<file path="config.mk">
export PLATFORM = asap7
export DESIGN_NAME = parking_slot_allocator
export DESIGN_NICKNAME = d
export VERILOG_FILES = /design/src/rtl/parking_slot_allocator.sv
export SDC_FILE = /design/constraint.sdc
export NUM_CORES = 1
export LEC_CHECK = 0
export ABC_AREA = 1
export BUFFER_PORTS_ARGS = -buffer_cell BUFx4_ASAP7_75t_R
export CAP_MARGIN = 5
export CORE_MARGIN = 1.2
export CORE_UTILIZATION = 47
export CORNER = TC
export CTS_CLUSTER_SIZE = 30
export DETAILED_ROUTE_END_ITERATION = 7
export GPL_TIMING_DRIVEN = 0
export PLACE_DENSITY_LB_ADDON = 0.2
export SYNTH_ARGS = -nofsm -noshare
export SYNTH_HDL_FRONTEND = slang
export SYNTH_SLANG_ARGS = --single-unit
</file>
<file path="constraint.sdc">
# times in ps, capacitances in fF
create_clock -name clk -period 511 [get_ports clk]
set_input_delay 76.65 -clock clk [delete_from_list [all_inputs] [get_ports clk]]
set_output_delay 76.65 -clock clk [all_outputs]
set_load 2 [all_outputs]
</file>
<file path="src/rtl/parking_slot_allocator.sv">
// Entry/exit front end for a 16-slot car park: lowest-free allocation, timed entry gate, occupancy map.
// Optional: define PARKING_FULL_REJECT_EN to add the entry_rej output pulsed on requests against a full map.
module parking_slot_allocator #(
  parameter int unsigned GATE_CYCLES = 4
) (
  input  logic        clk,
  input  logic        rst,
  input  logic        entry_req,
  input  logic        exit_req,
  input  logic [3:0]  exit_slot,
  output logic        entry_ack,
  output logic [3:0]  entry_slot,
  output logic        gate_open,
  output logic [15:0] slots,
  output logic [4:0]  occupied_cnt,
  output logic        exit_err
`ifdef PARKING_FULL_REJECT_EN
  ,
  output logic        entry_rej
`endif
);

  typedef enum logic {IDLE, GATE} state_t;

  localparam logic [7:0] TIMER_INIT = 8'(GATE_CYCLES - 1);

  state_t      state, state_nxt;
  logic [7:0]  timer, timer_nxt;
  logic        ack_nxt;
  logic [3:0]  slot_nxt;
  logic        gate_nxt;
  logic        err_nxt;
  logic        rej_nxt;
  logic [15:0] exit_clr;
  logic [15:0] alloc_set;
  logic        alloc;
  logic        exit_ok;
  logic [15:0] slots_nxt;
  logic [4:0]  cnt_nxt;

  // Priority search: the last assignment wins, so scanning downward leaves the lowest free index.
  function automatic logic [3:0] lowest_free(input logic [15:0] map);
    logic [3:0] idx;
    idx = 4'd0;
    for (int i = 15; i >= 0; i--) begin
      if (!map[i]) idx = 4'(i);
    end
    return idx;
  endfunction

  always_comb begin
    state_nxt = state;
    timer_nxt = timer;
    ack_nxt   = 1'b0;
    slot_nxt  = entry_slot;
    gate_nxt  = gate_open;
    err_nxt   = 1'b0;
    rej_nxt   = 1'b0;
    exit_clr  = 16'h0000;
    alloc_set = 16'h0000;
    alloc     = 1'b0;
    exit_ok   = 1'b0;

    if (exit_req) begin
      if (slots[exit_slot]) begin
        exit_ok  = 1'b1;
        exit_clr = 16'(1) << exit_slot;
      end else begin
        err_nxt = 1'b1;
      end
    end

    case (state)
      IDLE: begin
        if (entry_req && slots != 16'hFFFF) begin
          alloc     = 1'b1;
          slot_nxt  = lowest_free(slots);
          alloc_set = 16'(1) << slot_nxt;
          ack_nxt   = 1'b1;
          gate_nxt  = 1'b1;
          timer_nxt = TIMER_INIT;
          state_nxt = GATE;
        end else if (entry_req) begin
          rej_nxt = 1'b1;
        end
      end
      GATE: begin
        if (timer == 8'd0) begin
          gate_nxt  = 1'b0;
          state_nxt = IDLE;
        end else begin
          timer_nxt = timer - 8'd1;
        end
      end
      default: state_nxt = IDLE;
    endcase

    // Exit clears use pre-edge slots, so a slot freed this cycle is never handed out this cycle.
    slots_nxt = (slots & ~exit_clr) | alloc_set;
    cnt_nxt   = occupied_cnt + {4'd0, alloc} - {4'd0, exit_ok};
  end

  always_ff @(posedge clk or posedge rst) begin
    if (rst) begin
      state        <= IDLE;
      timer        <= 8'd0;
      entry_ack    <= 1'b0;
      entry_slot   <= 4'd0;
      gate_open    <= 1'b0;
      slots        <= 16'h0000;
      occupied_cnt <= 5'd0;
      exit_err     <= 1'b0;
    end else begin
      state        <= state_nxt;
      timer        <= timer_nxt;
      entry_ack    <= ack_nxt;
      entry_slot   <= slot_nxt;
      gate_open    <= gate_nxt;
      slots        <= slots_nxt;
      occupied_cnt <= cnt_nxt;
      exit_err     <= err_nxt;
    end
  end

`ifdef PARKING_FULL_REJECT_EN
  always_ff @(posedge clk or posedge rst) begin
    if (rst) entry_rej <= 1'b0;
    else     entry_rej <= rej_nxt;
  end
`else
  logic unused_rej;
  assign unused_rej = rej_nxt;
`endif

endmodule

</file>
==> results of run 1 <==
[metrics by stage]
step	hold WS (ps)	instances	area, µm²
after floorplan	67.1	306	37.5
final	25.4	410	43.8
after CTS	48.1	409	43.5
after global routing	21.9	410	43.8
after global placement	69.1	401	42.6
after detailed placement	70.0	401	42.6
[kinds of logic (layout without fill, tap and decap cells)]
group | count (synthesis) | count (layout) | synth area share
AND/OR/NAND/NOR | 93 | 93 | 0.260
AO/OA/AOI/OAI | 71 | 71 | 0.214
flip-flops | 37 | 37 | 0.391
other | 1 | 37 | 0.00122
adder cells (fa/ha/maj) | 1 | 1 | 0.00569
XOR/XNOR | 10 | 10 | 0.0451
buffers and inverters | 57 | 99 | 0.0837
[metal layers]
layer	share of wire	track usage	routed length (µm)	vias up
M7	0	0	0	-
M4	0.10	0.0253	72	25
M5	0.026	0.0175	18	0
M2	0.40	0.167	279	1370
M3	0.46	0.132	320	135
M1	-	-	-	973
M6	0	0	0	0
[power by group]
group	switching [mW]	internal, mW
logic	0.167	0.147
registers	0.0420	0.134
clock network	0.0294	0.0272
total	0.238	0.308
[synth_stat cells]
cell,instances
AND2x2,10
AND2x4,3
AND3x1,18
AO21x1,24
AO21x2,1
AO22x1,3
AO22x2,1
AOI211x1,1
AOI21x1,10
BUFx2,1
BUFx3,2
BUFx4f,1
DFFASRHQNx1,37
FAx1,1
INVx1,35
INVx2,15
INVx3,2
INVx4,1
NAND2x1,30
NAND2x2,3
NAND3x1,8
NOR2x1,13
NOR2x2,3
NOR3x1,1
OA211x2,1
OA21x2,4
OAI21x1,25
OAI22x1,1
OR3x1,3
OR3x2,1
TIEHIx1,1
XOR2x1,1
XOR2x2,9
[worst max-delay path by stage]
stage | start | endpoint | slack [ps] | cells after the start
floorplan | slots[5] | occupied_cnt[4] | 115 | 12
CTS | slots[5] | occupied_cnt[4] | 89 | 12
detailed placement | exit_slot[0] | occupied_cnt[4] | 63 | 14
global route | slots[5] | occupied_cnt[4] | 73 | 12
finish | slots[5] | occupied_cnt[4] | 87 | 12
global placement | exit_slot[0] | occupied_cnt[4] | 64 | 14
[layout make-up]
| cell class | count | share of cell area |
|---|---|---|
| buffer | 4 | 0.00831 |
| clock buffer | 7 | 0.0176 |
| clock inverter | 1 | 0.00200 |
| inverter | 53 | 0.0605 |
| multi-input combinational | 175 | 0.429 |
| sequential | 37 | 0.320 |
| tap | 62 | 0.0412 |
| tie | 37 | 0.0369 |
| timing repair buffer | 34 | 0.0841 |
[registers in the layout (all words and copies together), names as in the netlist]
name / count
exit_err: 1
occupied_cnt: 5
entry_ack: 1
slots: 16
state: 1
timer: 8
gate_open: 1
entry_slot: 4
==> flow_summary_export.csv, run 1 <==
group,metric,value,unit
critical_path,reg2regPathDepth,12,
detailed_routing,viasPerCell,6.10,
critical_path,reg2reg_from,"slots[5]",
cts,cts_hold_buf,0,
sta,max_freq,2.36,GHz
floorplanning,initial_core_util,0.493,
placed_design,hpwl,540,µm
power_and_ir_drop,p_leak,29.2,nW
cts,cts_inserted_buffers,5,
sta,fin_crit_sh,0.829,
power_and_ir_drop,ir_drop,0.00240,V
floorplanning,fp.dieH,11.1,µm
sta,clock_skew,6.29,ps
logic_synthesis,synthTopCellsByArea,"DFFASRHQNx1, OAI21x1, NAND2x1",
hold_path,min_path_type,"input pin to asynchronous set/reset pin",
cts,cts_sinks,37,
logic_synthesis,ys_types,33,
sta,setup_slack,87.2,ps
layout,layout.nets,356,
sta,finalHoldViolCount,0,
sta,finalMaxSlewViolations,0,
detailed_routing,drt_iter0_drc,33,
critical_path,cp_num_buf_inv,1,
critical_path,r2r_end,"occupied_cnt[4]",
layout,layout_common_cells,"DFFASRHQNx1, TIEHIx1, INVx1",
sta,fin_tns_setup,0,ps
logic_synthesis,synthCells,270,
logic_synthesis,syn-cell-area,35.9,µm²
power_and_ir_drop,total_power,0.547,mW
logic_synthesis,yosysSeqAreaShare,0.391,
grt,grt_pass1_vias,2316,
detailed_routing,route.detailed.drc,0,
critical_path,end_kind,"flip-flop",
grt,grt_max_degree,38,
detailed_routing,wirelength,690,µm
layout,fillers,456,
logic_synthesis,avgSynthCellArea,0.133,µm²
floorplanning,dieArea,124,µm²
grt,overflow,0,
cts,cts_tree,"built",
sta,slew_headroom,0.649,
logic_synthesis,yosys_warnings,1,
cts,postCtsResizedCells,0,
critical_path,cp.required,548,ps
cts,postCtsSetupRepairBufs,0,
cts,cts.root.buffer_cell,"BUFx2",
critical_path,critPathMaxStageDelay,85,ps
layout,fin_util,0.602,
cts,clk_path_buf_depth,2,
cts,clk_latency,55,ps
detailed_routing,wl_per_cell,1.68,µm
critical_path,crit_arrival,461,ps
grt,grt_pass1_wl,1120,µm
placed_design,place_ws,62.5,ps
logic_synthesis,yosys_register_bits,37,
logic_synthesis,synth_top_area_share,0.391,
floorplanning,coreArea,72.8,µm²
floorplanning,die_x,11.1,µm
layout,final_layout_size_suffix_gt1_frac,0.290,
critical_path,timing.reg2reg.setup_slack,87,ps
sta,period_needed,424,ps
critical_path,path_class,"flip-flop to flip-flop",
placed_design,portBuffers,33,
critical_path,cp-start-kind,"flip-flop",
sta,worst_slew_pin_slew,112,ps
layout,antennaDiodeCount,0,
grt,grt_util_all_layers,0.0700,
layout,regArea,14.0,µm²
detailed_routing,vias,2503,
job,maxCapViolCount,0,
placed_design,place.gp.congestion,0.570,
cts,path_clk_slew,38,ps
detailed_routing,dr.pass1.iters,3,
floorplanning,io-pin-count,36,
sta,rsz0062_at_grt,"no",
cts,htreeDepth,2,
outcome,status,"complete, no violations",
critical_path,crit_fanout,10,
critical_path,slowest_stage,"DFFASRHQNx1",
power_and_ir_drop,power.density,12500,nW/µm²
sta,finalSetupViolCount,0,
logic_synthesis,yosysTopAreaCell,"DFFASRHQNx1",
layout,multi_input_area,18.8,µm²
critical_path,cp_top_family,"simple AND/OR/NAND/NOR gates",
layout,syn_to_final_growth,22.1,%
detailed_routing,ant_nets,0,
critical_path,path_cells,"NOR2x1, AND3x1, AND2x2, NAND2x1, AND2x4, BUFx4f, XOR2x2, AND2x2, FAx1, AND3x1, AO21x1, XOR2x2",
floorplanning,rows,31,
(Power assumes the default switching activity.)
==> run 2, diff against run 1 <==
- clock period: 511 -> 390 ps (I/O delays scaled with it)
==> run 2 against run 1 <==
  * Global-route usage increased by 0.38 points
  * Clock power increased by 29%
  * Critical path type unchanged
  * Critical path depth unchanged
  * Via count increased by 6.0%
  * Fmax increased by 10%
  * Die area unchanged
  * Cell area increased by 5.4%
  * Total power increased by 39%
  * Highest routed layer unchanged
==> flow_summary_export.csv, run 2 (synthesis results as in run 1) <==
group,metric,value,unit
critical_path,cp-start-kind,"flip-flop",
cts,path_clk_slew,39,ps
detailed_routing,viasPerCell,6.08,
outcome,status,"complete, no violations",
layout,layout_common_cells,"DFFASRHQNx1, TIEHIx1, INVx1",
detailed_routing,wirelength,725,µm
placed_design,place.gp.congestion,0.585,
layout,layout.nets,382,
detailed_routing,wl_m4,87,µm
critical_path,end_kind,"flip-flop",
critical_path,crit_fanout,5,
sta,finalMaxSlewViolations,0,
critical_path,critPathMaxStageDelay,72,ps
layout,largest_reg_flops,16,
cts,cts.root.buffer_cell,"BUFx2",
sta,rsz0062_at_grt,"yes",
sta,max_freq,2.60,GHz
detailed_routing,wl_m3,347,µm
sta,worst_slew_pin_slew,119,ps
layout,regArea,14.0,µm²
floorplanning,die_x,11.1,µm
cts,clk_path_buf_depth,2,
cts,cts_tree,"built",
sta,whs,12.8,ps
power_and_ir_drop,p_leak,32.4,nW
layout,top_register,"slots",
floorplanning,coreArea,72.8,µm²
cts,htreeDepth,2,
detailed_routing,vias,2652,
sta,clock_skew,6.20,ps
detailed_routing,route.detailed.drc,0,
grt,grt_util_all_layers,0.0738,
grt,grt_max_degree,38,
detailed_routing,m2Wirelength,273,µm
sta,finalSetupViolCount,0,
critical_path,crit_arrival,426,ps
floorplanning,fp.dieH,11.1,µm
grt,overflow,0,
floorplanning,io-pin-count,36,
sta,fin_crit_sh,0.987,
placed_design,portBuffers,33,
placed_design,hpwl,537,µm
sta,finalHoldViolCount,0,
grt,grt_pass1_wl,1160,µm
layout,multi_input_area,18.9,µm²
critical_path,slowest_stage,"DFFASRHQNx1",
layout,fillers,422,
cts,cts_sinks,37,
layout,top_regs,"slots x16, timer x8, occupied_cnt x5",
hold_path,min_path_type,"input pin to asynchronous set/reset pin",
layout,syn_to_final_growth,28.7,%
layout,antennaDiodeCount,0,
job,maxCapViolCount,0,
layout,layoutNonFillerInstCount,436,
power_and_ir_drop,power.density,16500,nW/µm²
detailed_routing,top_layer,"M5",
placed_design,dp_cells,401,
floorplanning,dieArea,124,µm²
detailed_routing,wl_per_cell,1.66,µm
sta,slew_headroom,0.629,
critical_path,cp_num_buf_inv,1,
critical_path,cp.required,431,ps
layout,final_layout_size_suffix_gt1_frac,0.340,
cts,clk_latency,55,ps
sta,period_needed,385,ps
power_and_ir_drop,ir_drop,0.00313,V
grt,grt_pass1_vias,2381,
detailed_routing,dr.pass1.iters,4,
detailed_routing,drt_iter0_drc,60,
critical_path,cp_top_family,"simple AND/OR/NAND/NOR gates",
floorplanning,initial_core_util,0.493,
detailed_routing,ant_nets,0,
cts,cts_inserted_buffers,5,
critical_path,path_class,"flip-flop to flip-flop",
critical_path,path_cells,"INVx2, NAND2x1, AND3x1, NAND3x1, NAND3x1, AOI21x1, XOR2x2, AND2x4, FAx1, AND3x1, AO21x1, XOR2x2",
floorplanning,rows,31,
## run 2: path summary, 6_finish.rpt
kind	start	slack, ps	cells after the start	endpoint
setup / recovery	slots[7]	5	12	occupied_cnt[4]
hold / removal	rst	13	2	occupied_cnt[4]
setup reg to reg	slots[7]	5	12	occupied_cnt[4]
hold reg to reg	timer[5]	68	1	timer[5]
max in group asynchronous	rst	276	4	slots[3]
min in group clk	exit_req	32	2	exit_err
## run 2: where the power goes
| part | internal (mW) | switching (mW) | total (mW) | leakage, nW |
|---|---|---|---|---|
| Clock | 0.0340 | 0.0395 | 0.0734 | 1.01 |
| Combinational | 0.227 | 0.236 | 0.463 | 24.9 |
| Sequential | 0.175 | 0.0484 | 0.224 | 6.42 |
| Total | 0.436 | 0.324 | 0.760 | 32.4 |
## run 2: timing repair
action | CTS | global route
endpoints found under the setup margin | 1 | 1
pin swaps | 11 | 9
setup buffers | 16 | 10
gates resized for setup | 1 | 0
hold buffers | 0 | 0
## run 2: per-layer routing
layer | up-vias | global-route usage
M1 | 1025 | -
M2 | 1432 | 0.170
M3 | 170 | 0.143
M4 | 25 | 0.0296
M5 | 0 | 0.0178
M6 | 0 | 0
M7 | - | 0
## run 2: layout make-up
cell class              instances  share of cell area
clock inverters                 1             0.00221
multi-input cells             175               0.410
clock buffers                   7              0.0161
well taps                      62              0.0391
plain buffers                   3             0.00537
tie cells                      37              0.0350
repair buffers                 61               0.131
flip-flops and latches         37               0.304
inverters                      53              0.0574
## run 2: metrics by stage
step | cell area (µm²) | total power, mW | worst slack (ps) | utilization | TNS [ps]
final | 46.2 | 0.760 | 5.09 | 0.635 | 0
after global placement | 42.7 | 0.645 | -36.1 | 0.587 | -36.1
after CTS | 44.9 | 0.747 | 4.09 | 0.617 | 0
after global routing | 46.2 | 0.791 | -5.39 | 0.635 | -5.78
after detailed placement | 42.7 | 0.648 | -38.2 | 0.587 | -39.9
after floorplan | 37.6 | 0.550 | 0.553 | - | 0
==> run 3, diff against run 2 <==
- CELL_PAD_IN_SITES_DETAIL_PLACEMENT: unset -> 1
- CELL_PAD_IN_SITES_GLOBAL_PLACEMENT: unset -> 1
- CORE_UTILIZATION: 47 -> 46
- CTS_CLUSTER_DIAMETER: unset -> 5
==> run 3 against run 2 <==
  * Non-clock buffer count rose by 1
  * Clock-buffer cell count shrank 1
  * First-iteration DRC count is 12% lower
  * Routed wire length is 17% higher
  * Worst hold slack lost 1.1 ps
  * Total power hardly changed
  * Cell count up 0.46%
  * Combinational power grew 3%
  * Sequential share of layout area hardly changed
==> flow_summary_export.csv, run 3 (synthesis results as in run 1) <==
group,metric,value,unit
critical_path,critPathMaxStageDelay,80,ps
grt,grt_pass1_vias,2597,
sta,max_freq,2.61,GHz
floorplanning,dieArea,126,µm²
layout,syn_to_final_growth,28.5,%
critical_path,crit_arrival,422,ps
detailed_routing,wirelength,845,µm
power_and_ir_drop,p_int,0.429,mW
detailed_routing,wl_per_cell,1.93,µm
sta,finalHoldViolCount,0,
cts,cts_tree,"built",
layout,layout.nets,383,
placed_design,placed_area,42.8,µm²
cts,clk_latency,53,ps
cts,htreeDepth,2,
cts,cts.root.buffer_cell,"BUFx2",
placed_design,place_ws,-40.4,ps
detailed_routing,drt_iter0_drc,53,
detailed_routing,route.detailed.drc,0,
cts,path_clk_slew,36,ps
floorplanning,fp.dieH,11.2,µm
detailed_routing,dr.pass1.iters,4,
power_and_ir_drop,switching_power,0.331,mW
critical_path,reg2reg_from,"slots[2]",
cts,cts_inserted_buffers,5,
layout,design_area,46.1,µm²
detailed_routing,ant_nets,0,
floorplanning,die_x,11.2,µm
critical_path,timing.reg2reg.setup_slack,7,ps
critical_path,end_kind,"flip-flop",
floorplanning,io-pin-count,36,
hold_path,min_path_type,"input pin to asynchronous set/reset pin",
sta,slew_headroom,0.639,
cts,cts_sinks,37,
power_and_ir_drop,switching_share,0.435,
sta,period_needed,383,ps
critical_path,critPathCapture,"occupied_cnt[4]",
sta,fin_crit_sh,0.981,
critical_path,cp-startpoint,"slots[2]",
grt,grt_pass1_wl,1330,µm
critical_path,crit_fanout,4,
cts,clk_path_buf_depth,2,
job,maxCapViolCount,0,
power_and_ir_drop,pwr-share-clk,0.079,
sta,worst_slew_pin_slew,116,ps
grt,overflow,0,
sta,finalMaxSlewViolations,0,
placed_design,hpwl,611,µm
layout,largest_reg_flops,16,
critical_path,cp-start-kind,"flip-flop",
cts,cts_hold_buf,0,
layout,final_layout_size_suffix_gt1_frac,0.342,
sta,rsz0062_at_grt,"yes",
critical_path,r2r_end,"occupied_cnt[4]",
power_and_ir_drop,p_leak,32.1,nW
detailed_routing,viasPerCell,6.16,
power_and_ir_drop,combPwrFrac,0.625,
power_and_ir_drop,power.density,16500,nW/µm²
layout,top_regs,"slots x16, timer x8, occupied_cnt x5",
layout,antennaDiodeCount,0,
placed_design,portBuffers,33,
critical_path,reg2regPathDepth,12,
layout,layout_common_cells,"DFFASRHQNx1, TIEHIx1, INVx1, BUFx4",
floorplanning,coreArea,75.6,µm²
critical_path,slowest_stage,"DFFASRHQNx1",
layout,top_register,"slots",
floorplanning,initial_core_util,0.475,
placed_design,place.gp.congestion,0.593,
grt,grt_max_degree,38,
power_and_ir_drop,total_power,0.760,mW
sta,whs,11.7,ps
power_and_ir_drop,seqPwrFrac,0.296,
sta,finalSetupViolCount,0,
sta,setup_slack,7.42,ps
sta,clock_skew,5.75,ps
critical_path,path_cells,"INVx2, NAND2x1, AND2x2, NAND2x1, NAND3x1, AOI21x1, XOR2x2, AND2x4, FAx1, AND3x1, AO21x1, XOR2x2",
critical_path,path_class,"flip-flop to flip-flop",
floorplanning,rows,32,
detailed_routing,m2Wirelength,329,µm
critical_path,cp.required,429,ps
detailed_routing,wl_m4,80,µm
power_and_ir_drop,ir_drop,0.00376,V
detailed_routing,wl_m3,414,µm
outcome,status,"complete, no violations",
sta,fin_tns_setup,0,ps
detailed_routing,vias,2698,
grt,grt_util_all_layers,0.0848,
[run 3: cell count changes in the layout (fill, tap and decap cells not counted)]
| cell | delta |
|---|---|
| INVx5 | -1 |
| INVx4 | +1 |
| BUFx16f | +1 |
| INVx1 | -1 |
| BUFx3 | +2 |
| INVx2 | +1 |
| BUFx10 | -3 |
[run 3: metrics by stage]
step | util | cells
2_1_floorplan | - | 306
3_3_place_gp | 0.566 | 403
3_5_place_dp | 0.566 | 403
4_1_cts | 0.595 | 428
5_1_grt | 0.610 | 438
6_report | 0.610 | 438
[run 3: critical path, delay by kind of cell (launching register included)]
family / cells / cell delay, ps
buffers and inverters: 1 / 19
adders and majority gates: 1 / 30
xor gates and xnor gates: 2 / 72
AOI/OAI and AO/OA: 2 / 44
DFF: 1 / 80
and+or+nand+nor: 6 / 121
[run 3: repair_timing]
item,4_1_cts,5_1_grt
setup endpoints to repair,1,1
resized for setup,1,0
pin swaps,10,10
setup buffers,19,9
endpoints found under the hold margin,0,0
[run 3: how the worst min path moves through the flow]
stage	startpoint	endpoint	slack (ps)	depth (start not counted)
final	rst	occupied_cnt[4]	12	2
after global routing	rst	occupied_cnt[4]	10	2
after CTS	exit_req	exit_err	31	2
after detailed placement	timer[5]	timer[5]	70	1
after global placement	timer[5]	timer[5]	69	1
after floorplan	timer[5]	timer[5]	67	1
[run 3: layer usage]
| metal | up-vias | GRT usage | share of wire |
|---|---|---|---|
| M1 | 1027 | - | - |
| M7 | - | 0 | 0 |
| M6 | 0 | 0 | 0 |
| M5 | 0 | 0.0200 | 0.024 |
| M2 | 1503 | 0.196 | 0.39 |
| M4 | 18 | 0.0228 | 0.095 |
| M3 | 150 | 0.173 | 0.49 |
[run 3: layout make-up]
cell class | count | area (µm²)
Clock buffer | 6 | 0.539
Tap cell | 64 | 1.87
Fill cell | 576 | 29.5
Clock inverter | 1 | 0.0875
Sequential cell | 37 | 14.0
Inverter | 53 | 2.67
Tie cell | 37 | 1.62
Buffer | 3 | 0.248
Multi-Input combinational cell | 175 | 18.9
Timing Repair Buffer | 62 | 6.14
[run 3: power by group through the flow]
| stage | Combinational, mW | Clock [mW] | Sequential [mW] |
|---|---|---|---|
| 3_3_place_gp | 0.411 | 0 | 0.235 |
| 4_1_cts | 0.456 | 0.0612 | 0.225 |
| 6_report | 0.475 | 0.0603 | 0.225 |
| 5_1_grt | 0.499 | 0.0646 | 0.228 |
| 3_5_place_dp | 0.417 | 0 | 0.237 |
| 2_1_floorplan | 0.322 | 0 | 0.228 |
